**src/rtl/mem_lsu.sv**
```systemverilog
// Load/store initiator for the word-wide big-endian RAM: one CPU byte/half/word access
// becomes a RAM read, write, or read-modify-write sequence.
`ifndef RAM_NOP
`define RAM_NOP   2'b00
`endif
`ifndef RAM_READ
`define RAM_READ  2'b01
`endif
`ifndef RAM_WRITE
`define RAM_WRITE 2'b10
`endif

module mem_lsu #(
  parameter int MEM_SIZE = 4096
) (
  input  logic        i_clk,
  input  logic        i_rst,
  input  logic        i_req,
  input  logic        i_we,
  input  logic [1:0]  i_size,
  input  logic        i_signed,
  input  logic [31:0] i_addr,
  input  logic [31:0] i_wdata,
  output logic        o_busy,
  output logic        o_done,
  output logic        o_err,
  output logic [31:0] o_rdata,
  output logic [1:0]  o_ram_action,
  output logic [31:0] o_ram_addr,
  output logic [31:0] o_ram_val,
  input  logic [31:0] i_ram_val
);
  localparam logic [31:0] LAST = 32'(MEM_SIZE - 4);

  typedef enum logic [1:0] {IDLE, RD, WR, DONE} state_t;

  state_t      state, state_nxt;
  logic        we, sgn, err, bad;
  logic [1:0]  size;
  logic [31:0] addr, wdata, rd, load_val, merge_val;

  // the whole 4-byte window must be inside RAM, even for byte accesses
  assign bad = (i_size == 2'b11) || (i_addr > LAST);

  always_comb begin
    state_nxt = state;
    case (state)
      IDLE: if (i_req) begin
        if (bad)                          state_nxt = DONE;
        else if (!i_we || i_size != 2'b10) state_nxt = RD;
        else                              state_nxt = WR;
      end
      RD:      state_nxt = we ? WR : DONE;
      WR:      state_nxt = DONE;
      default: state_nxt = IDLE;
    endcase
  end

  always_comb begin
    load_val = i_ram_val;
    case (size)
      2'b00:   load_val = sgn ? {{24{i_ram_val[31]}}, i_ram_val[31:24]}
                              : {24'd0, i_ram_val[31:24]};
      2'b01:   load_val = sgn ? {{16{i_ram_val[31]}}, i_ram_val[31:16]}
                              : {16'd0, i_ram_val[31:16]};
      default: load_val = i_ram_val;
    endcase
  end

  always_comb begin
    merge_val = wdata;
    case (size)
      2'b00:   merge_val = {wdata[7:0], rd[23:0]};
      2'b01:   merge_val = {wdata[15:0], rd[15:0]};
      default: merge_val = wdata;
    endcase
  end

  always_ff @(posedge i_clk) begin
    if (i_rst) begin
      state   <= IDLE;
      we      <= 1'b0;
      sgn     <= 1'b0;
      err     <= 1'b0;
      size    <= 2'b00;
      addr    <= '0;
      wdata   <= '0;
      rd      <= '0;
      o_rdata <= '0;
    end else begin
      state <= state_nxt;
      if (state == IDLE && i_req) begin
        we    <= i_we;
        sgn   <= i_signed;
        size  <= i_size;
        addr  <= i_addr;
        wdata <= i_wdata;
        err   <= bad;
      end
      if (state == RD) begin
        rd <= i_ram_val;
        if (!we) o_rdata <= load_val;
      end
    end
  end

  assign o_busy     = (state != IDLE);
  assign o_done     = (state == DONE);
  assign o_err      = (state == DONE) && err;
  assign o_ram_addr = addr;
  assign o_ram_val  = (state == WR) ? merge_val : 32'd0;

  // gated by reset so a reset landing in WR never commits the write
  always_comb begin
    o_ram_action = `RAM_NOP;
    if (!i_rst) begin
      if (state == RD)      o_ram_action = `RAM_READ;
      else if (state == WR) o_ram_action = `RAM_WRITE;
    end
  end
endmodule

```
**config.mk**
```make
export PLATFORM = asap7
export DESIGN_NAME = mem_lsu
export DESIGN_NICKNAME = d
export VERILOG_FILES = /design/src/rtl/mem_lsu.sv
export SDC_FILE = /design/constraint.sdc
export NUM_CORES = 1
export LEC_CHECK = 0
export ABC_CLOCK_PERIOD_IN_PS = 270
export BUFFER_PORTS_ARGS = -buffer_cell BUFx2_ASAP7_75t_R
export CORE_UTILIZATION = 55
export CORNER = TC
export CTS_BUF_LIST = BUFx4_ASAP7_75t_R
export CTS_CLUSTER_DIAMETER = 30
export DETAILED_ROUTE_END_ITERATION = 10
export PLACE_DENSITY = 0.84
export SETUP_SLACK_MARGIN = 50.0
export SLEW_MARGIN = 20
export SYNTH_ARGS = -nofsm -noshare
export SYNTH_HDL_FRONTEND = slang
export SYNTH_SLANG_ARGS = --single-unit
```
**constraint.sdc**
```tcl
# times in ps, capacitances in fF
create_clock -name i_clk -period 270 [get_ports i_clk]
set_input_delay 13.5 -clock i_clk [delete_from_list [all_inputs] [get_ports i_clk]]
set_output_delay 13.5 -clock i_clk [all_outputs]
set_load 2 [all_outputs]
```
## After elaboration in Yosys (flattened, before gate mapping)

Cells that the tools add are included.

| word-level totals | value |
|---|---|
| word-level logic and storage cells | 40 |
| output and inout port bits | 101 |
| input port bits | 103 |
| bits in registers | 127 |

| cells by class | value |
|---|---|
| equality and inequality tests | 7 |
| bitwise logic cells | 1 |
| $lt $le $gt $ge | 1 |
| multiplexer cells | 13 |
| reduce and logical (&&, ||, !) cells | 9 |

Operator list:

| cell | count |
|---|---|
| 32-bit one-hot mux with 2 select lines | 2 |
| 32-bit two-way mux | 3 |
| 32-bit by 12-bit > comparator with 1-bit output (second input constant) | 1 |
| 2-bit two-way mux | 6 |
| 2-bit == test (second input constant) | 3 |
| 2-bit one-hot mux with 3 select lines | 1 |
| 2-bit by 1-bit == test with 1-bit output (second input constant) | 2 |
| 2-bit zero test | 2 |
| 2-bit inequality test (second input constant) | 2 |
| 1-bit logical AND | 2 |
| 1-bit logical OR | 2 |
| 2-bit AND reduction | 1 |
| 2-bit nonzero test | 1 |
| 1-bit zero test | 1 |
| 1-bit two-way mux | 1 |
| 1-bit inverter | 1 |

## Depth between registers and ports, before layout

Gate-level depths: netlist (run 1).

| depth | value |
|---|---|
| depth in word-level cells | 6 |
| mapped depth | 7 |

## Worst setup path after synthesis (run 1)

OpenSTA, ideal clock, no wires.

| path | value |
|---|---|
| kind | reg2reg |
| start point | register state[1] |
| end point | register wdata[18] |
| library setup time | 20.1 ps |
| cell stages (with the launch flop) | 7 |
| setup slack | 49.2 ps |
| arrival time | 200.7 ps |
| clock period less this slack | 220.8 ps |
| cell sequence | DFFHQNx1 -> BUFx6f -> NAND2x2 -> OR2x6 -> BUFx4f -> BUFx3 -> OA211x2 |

| between the ends | value |
|---|---|
| longest elaborated chain between the ends | 2 |

Ends and longest elaborated chain:

| what | line | text |
|---|---|---|
| from (decl) | 37 | `state_t state, state_nxt;` |
| from (signal assigned) | 91 | `state <= state_nxt;` |
| 2-bit zero test | 92 | `if (state == IDLE && i_req) begin` |
| 1-bit logical AND | 92 |  |
| to (signal assigned) | 97 | `wdata <= i_wdata;` |
| to (decl) | 40 | `logic [31:0] addr, wdata, rd, load_val, merge_val;` |

No other way between the ends.
A chain may end at the register's enable or synchronous reset.

## Final worst setup path (run 1)

| path | value |
|---|---|
| start point | register size[0] |
| end point | output port o_ram_val[26] |

| between the ends | value |
|---|---|
| longest elaborated chain between the ends | 3 |

Ends and longest elaborated chain:

| what | line | text |
|---|---|---|
| from (decl) | 39 | `logic [1:0] size;` |
| from (signal assigned) | 95 | `size <= i_size;` |
| 2-bit by 1-bit == test with 1-bit output or 2-bit zero test (tied branches) | 72 | `case (size)` |
| 32-bit one-hot mux with 2 select lines (*) | 72 |  |
| 32-bit two-way mux (*) | 111 | `assign o_ram_val = (state == WR) ? merge_val : 32'd0;` |
| to (decl) | 30 | `output logic [31:0] o_ram_val,` |

Every way passes the cells marked *; elsewhere a longest branch is shown, timed or not.

==> results.yml, run 1 <==
floorplanning:
  die_h_um: 14.83
  dieArea_um2: 219.8
  placementRows: 47
  start_util_pct: 55.72
  core_um2: 162.4
  die_w_um: 14.83
  io_pins: 204
setup_path:
  reg2reg_slack_ps: -1
  crit_family: "flip-flops"
  cp_slowest_cell: "DFFHQNx2"
  worstSetupStartpointType: "flip-flop"
  r2r_cells: 8
  crit_arrival_ps: 285
  critPathKind: "reg -> out"
  worstReg2RegEnd: "wdata[3]"
  cp_max_fo: 5
  crit_path_end_kind: "output port"
  path_buf_inv: 2
  required_ps: 257
  timing.rr.start: "state[0]"
  critPathMaxStageDelay_ps: 76
  path_cells: "BUFx10, NOR2x1, AO21x1, OA211x2, BUFx2"
  worst-path-stages: 5
clocking:
  cts_tree: "built"
  clockBufferDepth: 2
  cts_root_buf: "BUFx4"
  clk_pin_slew_ps: 24
  numCtsBuffers: 17
  clock_sinks: 127
  htree_levels: 4
  clk_latency_ps: 79
outcome:
  violations: "negative setup slack"
  outcome: "complete, but fails checks"
sta:
  fin_crit_ps: 298.0
  hold_viol_final: 0
  finalSetupTns_ps: -641.4
  setup_violations: 43
  hold_ws_ps: 1.025
  final.setup_skew_ps: 8.616
  max_slew.worst_pin.slew_ps: 114.6
  fmax_mhz: 3356
  slew_headroom_pct: 64.19
  grt_setup_unrepaired: "true"
  finalCritPeriodShare_pct: 110.4
  timing.final.ws_setup_ps: -28.01
  maxSlewViolCount: 0
min_path:
  min_delay_worst_endpoint: "wdata[17]"
  hold_path_depth: 4
  hold_path.startpoint: "i_wdata[17]"
  hp-class: "in -> reg"
detailed_routing:
  vias: 9437
  wl_m4_um: 444
  route.detailed.drc: 0
  wirelength_mm: 3.335
  final_antenna_net_count: 0
  m3_length_mm: 1.770
  m2Wirelength_um: 956
  viasPerCell: 7.378
  first_pass_iters: 4
  wl_per_cell_um: 2.608
  drtIter0Drc: 285
synthesis:
  async_reset_ff_share_pct: 0
  ys_warn_count: 1
  yosysTopAreaCell: "DFFHQNx1"
  syn_area_um2: 90.50
  synth-seq-area-share_pct: 40.92
  synth_top_cells_by_count: "NAND2x1, OA211x2, DFFHQNx1"
  ys_types: 27
  ys_ff_latch: 127
  yosys-top-cells-area: "DFFHQNx1, OA211x2, NAND2x1"
  synth_cells: 678
  avgSynthCellArea_um2: 0.1335
  yosys.cell_count.top_type: "NAND2x1"
  synthFlopType: "DFFHQNx1"
  synth.top_cell.area_share_pct: 40.92
  synth_nets: 781
cells_and_area:
  drive_gt1_share_pct: 68.78
  area_delta_synth_final_pct: 58.00
  antenna_cells: 0
  stdcell_area_um2: 143.0
  final_nets: 1275
power:
  leakage_nw: 140.1
  p_per_area_nw_per_um2: 11820
  peakVddDrop_mv: 4.780
flow_run:
  max_cap_violations: 0
placed_design:
  hpwlAfterDp_mm: 1.629
  place.gp.congestion: 0.6122
  place_area_um2: 104.1
  pre_cts_ws_ps: 19.48
  io_buffers: 203
global_route:
  grt_use_total_pct: 15.90
  grt_pass1_vias: 8540
  gr-total-overflow: 0
  grt_max_degree: 47
  grt_pass1_wl_mm: 4.479
[what timing repair did]
action	4_1_cts	5_1_grt
cloned	25	8
hold buffers	202	49
resized for setup	185	72
setup endpoints to repair	143	163
endpoints found under the hold margin	125	49
pin swaps	69	60
setup buffers	22	8
[worst reg2reg max path: cells and delay by family (launching register included)]
kind	cells	stage delay, ps
buf+inv	4	82
flops	1	77
simple gates	3	72
compound gates	1	36
[placed cells by master (no fill, tap or decap), types with 2 or more instances in the layout]
cell	netlist	final
AND2x6	0	2
AND3x1	13	12
AND4x1	2	2
AO21x1	12	12
AO221x1	7	7
AOI221x1	23	23
AOI22x1	8	8
BUFx12f	7	20
BUFx2	37	428
BUFx3	12	26
BUFx4	0	17
BUFx4f	3	6
BUFx6f	3	51
DFFHQNx1	127	123
DFFHQNx2	0	4
INVx1	87	84
INVx2	1	8
INVx3	0	4
INVx4	0	2
INVx5	0	4
NAND2x1	151	72
NAND2x2	1	80
NOR2x1	18	17
OA211x2	136	136
OA21x2	12	12
OR2x2	1	2
OR2x6	1	5
OR3x1	4	3
OR4x1	6	6
[layout make-up]
class                           count  area, µm²
Clock buffer                       17      1.735
Fill cell                         493      19.42
Clock inverter                     15      1.385
Multi-Input combinational cell    406      49.02
Sequential cell                   127      37.09
Tap cell                           94      2.741
Timing Repair Buffer              532      47.06
Inverter                           88      3.951
[cells by family after synthesis]
family | synth area share, %
AO/OA/AOI/OAI | 27.89
buffers and inverters | 11.44
flip-flops | 40.92
AND/OR/NAND/NOR | 19.75
[report_power, final]
part           switching (mW)  internal [mW]
clock                   0.238          0.136
sequential             0.0652          0.641
combinational           0.276          0.335
total                   0.580           1.11
[registers in the layout, summed over array words and instances, names as in the netlist]
name / flops
o_ram_addr: 32
o_rdata: 32
wdata: 32
rd: 24
size: 2
state: 2
err: 1
sgn: 1
we: 1
[worst max path at each step]
| stage | start | endpoint | slack, ps |
|---|---|---|---|
| 6_report | size[0] | o_ram_val[26] | -28 |
| 5_1_grt | size[0] | o_ram_val[26] | -33 |
| 4_1_cts | size[0] | o_ram_val[21] | -21 |
| 3_5_place_dp | state[1] | o_ram_val[28] | 19 |
| 3_3_place_gp | state[1] | o_ram_val[26] | 26 |
| 2_1_floorplan | state[1] | wdata[18] | 49 |
[stage by stage]
step / util, % / power (mW) / std cells
finish: 88.04 / 1.691 / 1279
detailed placement: 64.08 / 1.091 / 933
CTS: 82.49 / 1.587 / 1214
floorplan: - / 1.003 / 678
global route: 88.04 / 1.717 / 1279
global placement: 64.08 / 1.085 / 933
[routing by layer]
metal	vias up	GRT usage (%)	part of all wire [%]
M1	3328	-	-
M2	4911	31.74	29
M6	0	0	0
M5	2	4.972	4.9
M7	-	0	0
M4	192	5.500	13
M3	1004	34.70	53
Power figures use the tool's default switching activity.
==> run 2: changes to the inputs <==
--- a/config.mk
+++ b/config.mk
@@ -18,3 +18,4 @@
 export SYNTH_ARGS = -nofsm -noshare
 export SYNTH_HDL_FRONTEND = slang
 export SYNTH_SLANG_ARGS = --single-unit
+export TNS_END_PERCENT = 1
==> run 2 against run 1 <==
Compared with the run above: the run still ends with negative setup slack unresolved; maximum frequency rose by 2.0%; combinational power fell by 18%; sequential cell count did not move; cell area fell by 8.6%; final cell count fell by 6.2%; utilization fell by 7.6 points; sequential power fell by 0.7%; first-iteration DRC count fell by 9.8%; die area did not move.
==> results.yml, run 2 (synthesized netlist as in run 1, its figures left out) <==
floorplanning:
  die_h_um: 14.83
  start_util_pct: 55.72
  dieArea_um2: 219.8
  die_w_um: 14.83
  placementRows: 47
  core_um2: 162.4
  io_pins: 204
placed_design:
  hpwlAfterDp_mm: 1.617
  io_buffers: 203
  place_area_um2: 104.0
  post-place-cells: 932
  place.gp.congestion: 0.6043
  pre_cts_ws_ps: 19.07
cells_and_area:
  layout_commonest_cell: "BUFx2"
  final_cells: 1200
  utilization_pct: 80.48
  antenna_cells: 0
  drive_gt1_share_pct: 64.01
  final_cell_mix: "BUFx2, OA211x2, DFFHQNx1, NAND2x1, INVx1"
  final_nets: 1197
  area_delta_synth_final_pct: 44.43
  stdcell_area_um2: 130.7
clocking:
  clock_sinks: 127
  clk_latency_ps: 72
  htree_levels: 4
  clockBufferDepth: 2
  numCtsBuffers: 17
  clk_pin_slew_ps: 24
  cts_tree: "built"
  cts_root_buf: "BUFx4"
sta:
  finalSetupTns_ps: -500.3
  hold_ws_ps: 4.178
  fmax_mhz: 3424
  grt_setup_unrepaired: "true"
  timing.final.ws_setup_ps: -22.06
  hold_viol_final: 0
  maxSlewViolCount: 0
  max_slew.worst_pin.slew_ps: 90.69
  slew_headroom_pct: 71.66
  setup_violations: 32
  final.setup_skew_ps: 4.628
  finalCritPeriodShare_pct: 108.2
  fin_crit_ps: 292.1
setup_path:
  timing.rr.start: "state[0]"
  path_cells: "BUFx4f, NOR2x1, AO21x1, OA211x2, BUFx2"
  crit_path_end_kind: "output port"
  worst-path-stages: 5
  path_buf_inv: 2
  worstReg2RegEnd: "o_ram_addr[17]"
  reg2reg_slack_ps: 3
  crit_family: "flip-flops"
  critPathMaxStageDelay_ps: 78
  cp_slowest_cell: "DFFHQNx2"
  r2r_cells: 5
  critPathKind: "reg -> out"
  worstSetupStartpointType: "flip-flop"
  crit_arrival_ps: 279
  required_ps: 257
  cp_max_fo: 5
power:
  leakage_nw: 121.0
  power_mw: 1.546
  peakVddDrop_mv: 4.812
  p_per_area_nw_per_um2: 11820
global_route:
  grt_pass1_wl_mm: 4.046
  grt_pass1_vias: 8019
  grt_max_degree: 49
  grt_use_total_pct: 14.03
  gr-total-overflow: 0
flow_run:
  max_cap_violations: 0
detailed_routing:
  viasPerCell: 7.082
  wirelength_mm: 2.707
  final_antenna_net_count: 0
  m3_length_mm: 1.432
  route.detailed.drc: 0
  first_pass_iters: 4
  m2Wirelength_um: 835
  vias: 8498
  wl_m4_um: 323
  wl_per_cell_um: 2.256
  drtIter0Drc: 257
min_path:
  hold_path_depth: 5
  hold_path.startpoint: "i_ram_val[14]"
  min_delay_worst_endpoint: "o_rdata[14]"
  hp-class: "in -> reg"
outcome:
  outcome: "complete, but fails checks"
  violations: "negative setup slack"
run 2: cell types whose count changed in the layout (fill, tap and decap cells not counted), sizes merged:
cell,delta
BUF,-72
OR2,-5
AND2,-1
CKINVDC,-1
run 2: per-layer routing:
layer	GRT usage, %	share of wire [%]	vias to the layer above
M1	-	-	3165
M2	28.51	31	4469
M3	29.69	53	736
M4	5.359	12	128
M5	4.531	4.2	0
M6	0	0	0
M7	0	0	-
run 2: worst max-delay path by stage:
stage | start | to | slack [ps]
6_report | size[0] | o_ram_val[28] | -22
3_3_place_gp | state[0] | wdata[11] | 26
4_1_cts | size[0] | o_ram_val[21] | -19
5_1_grt | size[0] | o_ram_val[28] | -31
2_1_floorplan | state[1] | wdata[18] | 49
3_5_place_dp | state[0] | wdata[10] | 19
run 2: tightest hold or removal path, delay by kind of cell:
kind | cells | cell delay, ps
compound gates | 2 | 24
buf+inv | 3 | 53
run 2: final cells by class:
type | instances | area [µm²]
Clock buffer | 17 | 1.735
Clock inverter | 14 | 0.9623
Fill cell | 591 | 31.70
Inverter | 88 | 3.937
Multi-Input combinational cell | 400 | 46.55
Sequential cell | 127 | 37.08
Tap cell | 94 | 2.741
Timing Repair Buffer | 460 | 37.70
run 2: power by group:
part           leakage, nW  internal, mW  switching, mW  total (mW)
clock                 3.00         0.129          0.212       0.341
sequential            28.7         0.641         0.0594       0.701
combinational         89.3         0.267          0.237       0.504
total                  121          1.04          0.509        1.55
run 2: timing repair:
| item | CTS | global route |
|---|---|---|
| endpoints found under the hold margin | 125 | 37 |
| setup endpoints to repair | 143 | 158 |
| gates cloned | 7 | 0 |
| pin swaps | 93 | 101 |
| hold buffers | 196 | 29 |
| setup buffers | 5 | 0 |
| gates resized for setup | 100 | 36 |
==> run 3: changes to the inputs <==
--- a/config.mk
+++ b/config.mk
@@ -13,7 +13,6 @@
 export CTS_CLUSTER_DIAMETER = 30
 export DETAILED_ROUTE_END_ITERATION = 10
 export PLACE_DENSITY = 0.84
-export SETUP_SLACK_MARGIN = 50.0
 export SLEW_MARGIN = 20
 export SYNTH_ARGS = -nofsm -noshare
 export SYNTH_HDL_FRONTEND = slang
==> run 3 against run 2 <==
Compared with the run above: the run still ends with negative setup slack unresolved; count of clock-buffer cells in the layout unchanged; via count decreased by 0.53%; clock skew about the same; total power decreased by 2.5%; largest cell class unchanged; sequential power decreased by 1%; largest power group unchanged; global-route usage decreased by 0.28 points; combinational power decreased by 5.6%; worst setup slack improved by 1.2 ps; die area unchanged; clock power about the same; final cell count increased by 1.2%; wire length decreased by 1.8%.
==> results.yml, run 3 (synthesized netlist as in run 1, its figures left out) <==
clocking:
  clock_sinks: 127
  clk_latency_ps: 73
  numCtsBuffers: 17
  clockBufferDepth: 2
  htree_levels: 4
  cts_root_buf: "BUFx4"
  clk_pin_slew_ps: 24
  cts_tree: "built"
power:
  p_per_area_nw_per_um2: 11830
  peakVddDrop_mv: 4.223
  leakage_nw: 116.8
  power_mw: 1.507
outcome:
  violations: "negative setup slack"
  outcome: "complete, but fails checks"
setup_path:
  crit_path_end_kind: "output port"
  critPathKind: "reg -> out"
  cp_slowest_cell: "DFFHQNx2"
  cp_max_fo: 8
  worstSetupEndpoint: "o_ram_val[23]"
  path_cells: "BUFx6f, NAND2x1, OA211x2, OA21x2, BUFx3"
  timing.rr.start: "size[1]"
  worstSetupStartpointType: "flip-flop"
  reg2reg_slack_ps: 5
  r2r_cells: 6
  startpoint: "size[0]"
  critPathMaxStageDelay_ps: 78
  worstReg2RegEnd: "o_rdata[30]"
  required_ps: 257
  crit_arrival_ps: 277
sta:
  final.setup_skew_ps: 4.662
  timing.final.ws_setup_ps: -20.90
  finalCritPeriodShare_pct: 107.7
  fmax_mhz: 3438
  max_slew.worst_pin.slew_ps: 90.11
  setup_violations: 32
  grt_setup_unrepaired: "true"
  fin_crit_ps: 290.9
  maxSlewViolCount: 0
  hold_viol_final: 0
  slew_headroom_pct: 71.84
placed_design:
  place_area_um2: 104.0
  pre_cts_ws_ps: 19.07
  io_buffers: 203
  place.gp.congestion: 0.6043
  hpwlAfterDp_mm: 1.617
flow_run:
  max_cap_violations: 0
global_route:
  grt_use_total_pct: 13.75
  grt_max_degree: 49
  grt_pass1_wl_mm: 3.955
  gr-total-overflow: 0
  grt_pass1_vias: 7933
floorplanning:
  die_h_um: 14.83
  dieArea_um2: 219.8
  io_pins: 204
  die_w_um: 14.83
  placementRows: 47
  core_um2: 162.4
  start_util_pct: 55.72
detailed_routing:
  wirelength_mm: 2.658
  m2Wirelength_um: 829
  m3_length_mm: 1.358
  dr.max_layer_used: "M6"
  vias: 8453
  wl_per_cell_um: 2.189
  viasPerCell: 6.963
  route.detailed.drc: 0
  wl_m4_um: 351
  drtIter0Drc: 275
  final_antenna_net_count: 0
  first_pass_iters: 4
cells_and_area:
  antenna_cells: 0
  final_cell_mix: "BUFx2, NAND2x1, OA211x2, DFFHQNx1, INVx1"
  area_delta_synth_final_pct: 40.74
  nFillCells: 621
  layout_commonest_cell: "BUFx2"
  drive_gt1_share_pct: 59.55
  final_nets: 1211
  stdcell_area_um2: 127.4
min_path:
  hp-class: "in -> reg"
## run 3: what timing repair did
| action | 4_1_cts | 5_1_grt |
|---|---|---|
| gates resized for setup | 36 | 27 |
| endpoints found under the hold margin | 125 | 50 |
| pin swaps | 11 | 13 |
| setup buffers | 5 | 0 |
| setup endpoints to repair | 32 | 36 |
| hold buffers | 197 | 42 |
| cloned | 7 | 0 |
## run 3: critical path, delay by kind of cell (launching register included)
kind                   cells  cell delay [ps]
DFF                        1               78
AOI/OAI and AO/OA          2               63
buffers and inverters      2               51
and+or+nand+nor            1               11
## run 3: routing by layer
layer / up-vias / global-route usage, %
M7: - / 0
M6: 0 / 0
M5: 2 / 4.495
M4: 130 / 5.394
M3: 762 / 28.86
M2: 4366 / 28.04
M1: 3193 / -
## run 3: layout make-up
type | count | area (µm²) | share of cell area (%)
clock buffer | 17 | 1.735 | 1.362
clock inverter | 14 | 0.9623 | 0.7555
inverter | 88 | 3.937 | 3.091
multi-input combinational | 400 | 43.32 | 34.01
sequential | 127 | 37.08 | 29.11
tap | 94 | 2.741 | 2.152
timing repair buffer | 474 | 37.60 | 29.52
## run 3: metrics by stage
step / setup TNS, ps / cells / util [%] / hold slack [ps]
after floorplan: 0 / 678 / - / 23.93
after global placement: 0 / 932 / 64.03 / 46.92
after detailed placement: 0 / 932 / 64.03 / 46.76
after CTS: -489.4 / 1172 / 75.95 / -26.80
after global routing: -844.6 / 1214 / 78.43 / 0.01942
final: -501.9 / 1214 / 78.43 / 4.626
## run 3: worst min-delay path by stage
stage             startpoint              to  slack [ps]  depth (start not counted)
2_1_floorplan   i_ram_val[8]      o_rdata[8]          24                          2
3_3_place_gp   i_ram_val[13]     o_rdata[13]          47                          3
3_5_place_dp   i_ram_val[15]     o_rdata[15]          47                          3
4_1_cts         i_ram_val[4]           rd[4]         -27                          2
5_1_grt           i_addr[16]  o_ram_addr[16]        0.02                          4
6_report       i_ram_val[27]     o_rdata[11]           5                          5
## run 3: where the power goes
| group | internal, mW | total [mW] | switching (mW) | leakage [nW] |
|---|---|---|---|---|
| Clock | 0.129 | 0.340 | 0.211 | 3.00 |
| Sequential | 0.641 | 0.691 | 0.0501 | 28.7 |
| Combinational | 0.250 | 0.476 | 0.226 | 85.0 |
